**src/rtl/ram_pkg.sv**
```systemverilog
// ram_pkg: shared types and constants for the
// dual-port RAM with self-clearing sequencer.
package ram_pkg;

    typedef enum logic {
        CLEAR = 1'b0,
        READY = 1'b1
    } ram_state_e;

    localparam int READ_FIRST  = 0;
    localparam int WRITE_FIRST = 1;

endpackage

```
**src/rtl/ram_clear_seq.sv**
```systemverilog
// ram_clear_seq: walks a zeroing pointer across the
// array after reset or on request, then opens the ports.
module ram_clear_seq
    import ram_pkg::*;
#(
    parameter int ADDR_WIDTH     = 8,
    parameter int CLEAR_ON_RESET = 1
) (
    input  logic                  clk,
    input  logic                  reset_n,
    input  logic                  clear_request,
    output logic [ADDR_WIDTH-1:0] clear_address,
    output logic                  clear_write,
    output logic                  ready
);

    localparam logic [ADDR_WIDTH-1:0] LAST = '1;
    localparam logic [ADDR_WIDTH-1:0] ONE  =
        {{(ADDR_WIDTH-1){1'b0}}, 1'b1};
    localparam ram_state_e RST_STATE =
        (CLEAR_ON_RESET != 0) ? CLEAR : READY;

    ram_state_e            state_q;
    logic [ADDR_WIDTH-1:0] count_q;
    logic                  ready_q;

    // State, clear pointer and registered ready flag.
    always_ff @(posedge clk or negedge reset_n) begin
        if (!reset_n) begin
            state_q <= RST_STATE;
            count_q <= '0;
            ready_q <= 1'b0;
        end else begin
            unique case (state_q)
                CLEAR: begin
                    if (count_q == LAST) begin
                        state_q <= READY;
                        count_q <= '0;
                        ready_q <= 1'b1;
                    end else begin
                        count_q <= count_q + ONE;
                        ready_q <= 1'b0;
                    end
                end
                READY: begin
                    if (ready_q && clear_request) begin
                        state_q <= CLEAR;
                        count_q <= '0;
                        ready_q <= 1'b0;
                    end else begin
                        ready_q <= 1'b1;
                    end
                end
            endcase
        end
    end

    // Zeroing strobe follows the state; pointer is the counter.
    always_comb begin
        clear_write   = (state_q == CLEAR);
        clear_address = count_q;
        ready         = ready_q;
    end

endmodule

```
**src/rtl/ram_dp_init.sv**
```systemverilog
// ram_dp_init: simple dual-port RAM (one write, one
// registered read) with a hardware clear sequence.
module ram_dp_init
    import ram_pkg::*;
#(
    parameter int DATA_WIDTH     = 8,
    parameter int ADDR_WIDTH     = 8,
    parameter int READ_MODE      = READ_FIRST,
    parameter int CLEAR_ON_RESET = 1
) (
    input  logic                  clk,
    input  logic                  reset_n,
    input  logic [ADDR_WIDTH-1:0] wr_address,
    input  logic [DATA_WIDTH-1:0] data_in,
    input  logic                  write_enable,
    input  logic [ADDR_WIDTH-1:0] rd_address,
    input  logic                  rd_enable,
    output logic [DATA_WIDTH-1:0] data_out,
    output logic                  rd_valid,
    input  logic                  clear_request,
    output logic                  ready
);

    localparam int DEPTH = 1 << ADDR_WIDTH;

    logic [DATA_WIDTH-1:0] mem [DEPTH];

    logic [ADDR_WIDTH-1:0] clear_address;
    logic                  clear_write;
    logic                  wr_go;
    logic                  rd_go;
    logic                  collide;
    logic [DATA_WIDTH-1:0] rd_word;

    ram_clear_seq #(
        .ADDR_WIDTH     (ADDR_WIDTH),
        .CLEAR_ON_RESET (CLEAR_ON_RESET)
    ) u_seq (
        .clk           (clk),
        .reset_n       (reset_n),
        .clear_request (clear_request),
        .clear_address (clear_address),
        .clear_write   (clear_write),
        .ready         (ready)
    );

    // Port gating and same-address bypass selection.
    always_comb begin
        wr_go   = ready && write_enable;
        rd_go   = ready && rd_enable;
        collide = wr_go && (wr_address == rd_address);
        if ((READ_MODE == WRITE_FIRST) && collide) begin
            rd_word = data_in;
        end else begin
            rd_word = mem[rd_address];
        end
    end

    // Array write: zeroing has priority, no reset on contents.
    always_ff @(posedge clk) begin
        if (clear_write) begin
            mem[clear_address] <= '0;
        end else if (wr_go) begin
            mem[wr_address] <= data_in;
        end
    end

    // Registered read data and its one-cycle valid pulse.
    always_ff @(posedge clk or negedge reset_n) begin
        if (!reset_n) begin
            data_out <= '0;
            rd_valid <= 1'b0;
        end else begin
            rd_valid <= rd_go;
            if (rd_go) begin
                data_out <= rd_word;
            end
        end
    end

endmodule

```
**config.mk**
```make
export PLATFORM = asap7
export DESIGN_NAME = ram_dp_init
export DESIGN_NICKNAME = d
export VERILOG_FILES = /design/src/rtl/ram_pkg.sv /design/src/rtl/ram_clear_seq.sv /design/src/rtl/ram_dp_init.sv
export SDC_FILE = /design/constraint.sdc
export NUM_CORES = 2
export LEC_CHECK = 0
export ABC_AREA = 0
export BUFFER_PORTS_ARGS = -buffer_cell BUFx2_ASAP7_75t_R
export CORE_MARGIN = 1
export CORE_UTILIZATION = 67
export CORNER = BC
export DETAILED_ROUTE_END_ITERATION = 10
export GPL_TIMING_DRIVEN = 0
export PLACE_DENSITY = 0.86
export SLEW_MARGIN = 15
export SYNTH_ARGS = -nofsm -noshare
export SYNTH_HDL_FRONTEND = slang
export SYNTH_SLANG_ARGS = --single-unit
export TNS_END_PERCENT = 20
```
**constraint.sdc**
```tcl
# times in ps, capacitances in fF
create_clock -name clk -period 790 [get_ports clk]
set_input_delay 79 -clock clk [delete_from_list [all_inputs] [get_ports clk]]
set_output_delay 79 -clock clk [all_outputs]
set_load 2 [all_outputs]
```
==> flow_summary.json <==
{
  "setup_ws_ps": 369.4,
  "switchingPower_mw": 2.026,
  "seq_area_frac_synth_pct": 42.66,
  "synthFlopType": "DFFHQNx1",
  "final_common_cell": "DFFHQNx1",
  "grt_pass1_vias": 96324,
  "seqPwrFrac_pct": 46.9,
  "hp-class": "input port to asynchronous set/reset pin",
  "critPathMaxFanout": 10,
  "total_power_mw": 8.323,
  "grt_max_degree": 28,
  "drt_pass1_iterations": 8,
  "slew_violations": 0,
  "final_nets": 10971,
  "worstSetupPathType": "input port to flop",
  "synth.distinct_cells": 42,
  "drcViolationCount": 0,
  "clock_path_buffers": 3,
  "synth_area_um2": 1416,
  "drive_above_1_share_pct": 31.17,
  "postRouteAntennaNets": 0,
  "num_vias": 126390,
  "cp_data_required_time_ps": 867,
  "die_area_um2": 2301,
  "clk_pin_slew_worst_paths_ps": 20,
  "initial_core_util_pct": 67.60,
  "io_buffers": 35,
  "leakagePower_nw": 1021,
  "combPwrFrac_pct": 8.6,
  "clkSinkCount": 2066,
  "power.density_nw_per_um2": 5578,
  "worstSkewPairLatency_ps": 98,
  "post_drt_wl_per_cell_um": 5.865,
  "yosys.area.top_type_share_pct": 42.18,
  "die_h_um": 47.97,
  "post-dp-hpwl_um": 44870,
  "worst_setup_path_start_kind": "input port",
  "avgSynthCellArea_um2": 0.1313,
  "finalSetupViolCount": 0,
  "finalInstanceArea_um2": 1492,
  "cts_tree": "built",
  "drt_iter0_drc": 5314,
  "final_cell_mix": "DFFHQNx1, AO21x1, NOR2x1",
  "cts_resized": 0,
  "place.gp.congestion": 0.8567,
  "cts_buffers": 102,
  "fin_setup_tns_ps": 0,
  "relSlewSlack_pct": 46.97,
  "final.min_clock_period_ps": 420.6,
  "critPathCaptureType": "flop",
  "root_buffer": "BUFx16f",
  "arrival_ps": 497,
  "vias_per_cell": 11.04,
  "post-place-ws_ps": 324.9,
  "fp-row-count": 169,
  "finalWirelength_um": 67160,
  "min_period_over_period_pct": 53.24,
  "ys_seq_elements": 2066,
  "yosys-top-cells-area": "DFFHQNx1, AO21x1, NOR2x1",
  "report.final.hold_viol_count": 0,
  "yosys_warnings": 1,
  "grt_pass1_wl_um": 83510,
  "worstMarginPinSlew_ps": 169.7,
  "maxCapViolations": 0,
  "clkPwrFrac_pct": 44.5,
  "placed_area_um2": 1431,
  "vdd_drop_max_v": 0.003119,
  "async_flop_share_pct": 0.8712,
  "rsz0062_at_grt": "no",
  "core-area_um2": 2094,
  "antennaDiodeCount": 0,
  "syn_inst": 10782,
  "outcome": "complete, no violations",
  "die_x_um": 47.97,
  "h-tree-depth": 3,
  "grt_overflow_total": 0,
  "grt_usage_pct": 33.06,
  "p_int_mw": 6.296,
  "fmaxAchievable_ghz": 2.378,
  "io_pins": 39,
  "switching_share_pct": 24.34,
  "clock_skew_ps": 14.37,
  "area_growth_pct": 5.390,
  "synth_area_leader_cell": "DFFHQNx1"
}
==> area by class of cell <==
class                   count  area (um2)
multi-input cells        7291       711.8
clock buffers             160       57.04
tie cells                  18      0.7873
repair buffers             39       2.843
fillers                 10073       602.3
inverters                 412       18.06
flip-flops and latches   2066       604.0
well taps                 423       12.33
clock inverters            29       3.353
plain buffers            1012       81.87
==> cell families after synthesis <==
family                 Yosys count  share of synthesized area [%]
AO/OA/AOI/OAI                 3570                          26.55
XOR/XNOR                         3                        0.03398
buffers and inverters         1424                          7.058
flip-flops                    2066                          42.66
other                            1                       0.003089
AND/OR/NAND/NOR               3718                          23.69
==> through the flow <==
| stage | hold WS, ps | utilization, % | cells |
|---|---|---|---|
| 2_1_floorplan | 43.09 | - | 10799 |
| 3_3_place_gp | 44.04 | 68.34 | 11257 |
| 3_5_place_dp | 44.15 | 68.34 | 11257 |
| 4_1_cts | 8.115 | 71.24 | 11450 |
| 5_1_grt | 20.22 | 71.24 | 11450 |
| 6_report | 15.51 | 71.24 | 11450 |
==> what timing repair did <==
item | 4_1_cts | 5_1_grt
endpoints found under the hold margin | 22 | 0
hold buffers | 4 | 0
setup buffers | 0 | 0
==> routing by layer <==
| metal | wire length, um | share of wire [%] | track usage [%] | vias up |
|---|---|---|---|---|
| M1 | - | - | - | 36505 |
| M2 | 13320 | 20 | 55.32 | 61861 |
| M5 | 8675 | 13 | 23.77 | 1868 |
| M7 | 126 | 0.19 | 0.2500 | - |
| M4 | 18120 | 27 | 34.47 | 6772 |
| M3 | 24650 | 37 | 52.90 | 19297 |
| M6 | 2266 | 3.4 | 1.977 | 87 |
==> state kept, by name, summed over array words and instances, names as in the netlist <==
register,flops
rd_valid,1
data_out,8
u_seq.ready,1
u_seq.clear_address,8
mem,2048
==> Yosys cell counts, drive strengths merged (147+ instances only) <==
library cell and number:
AND2 230, OAI21 147, BUF 1012, OA21 648
OR2 422, INV 412, AO21 1730, DFFHQN 2048
AOI211 203, NOR2 1606, NAND2 1266, OA211 609
==> final timing paths <==
kind,end,slack [ps],startpoint,cells after the start
setup / recovery,data_out[6],369,rd_address[1],12
hold / removal,data_out[5],16,reset_n,3
setup reg to reg,mem[156][6],374,u_seq.ready,11
hold reg to reg,mem[239][5],45,mem[239][5],2
max in group asynchronous,u_seq.clear_address[3],727,reset_n,4
min in group clk,u_seq.clear_address[0],21,clear_request,4
==> critical path, cell delays in order <==
cell	delay, ps
BUFx2	16
INVx1	22
BUFx3	25
BUFx2	42
BUFx2	54
BUFx2	61
AOI211x1	33
OA33x2	35
AO21x1	16
OA22x2	22
AOI211x1	21
AOI221x1	16
==> power by group through the flow <==
stage / Clock, mW / Sequential [mW] / Combinational, mW
floorplan: 0 / 4.05 / 0.366
global placement: 0 / 4.05 / 0.631
detailed placement: 0 / 4.05 / 0.632
CTS: 3.60 / 3.92 / 0.634
global route: 3.71 / 3.91 / 0.654
finish: 3.70 / 3.91 / 0.715
Note: power is estimated with default switching activity, not from simulation.
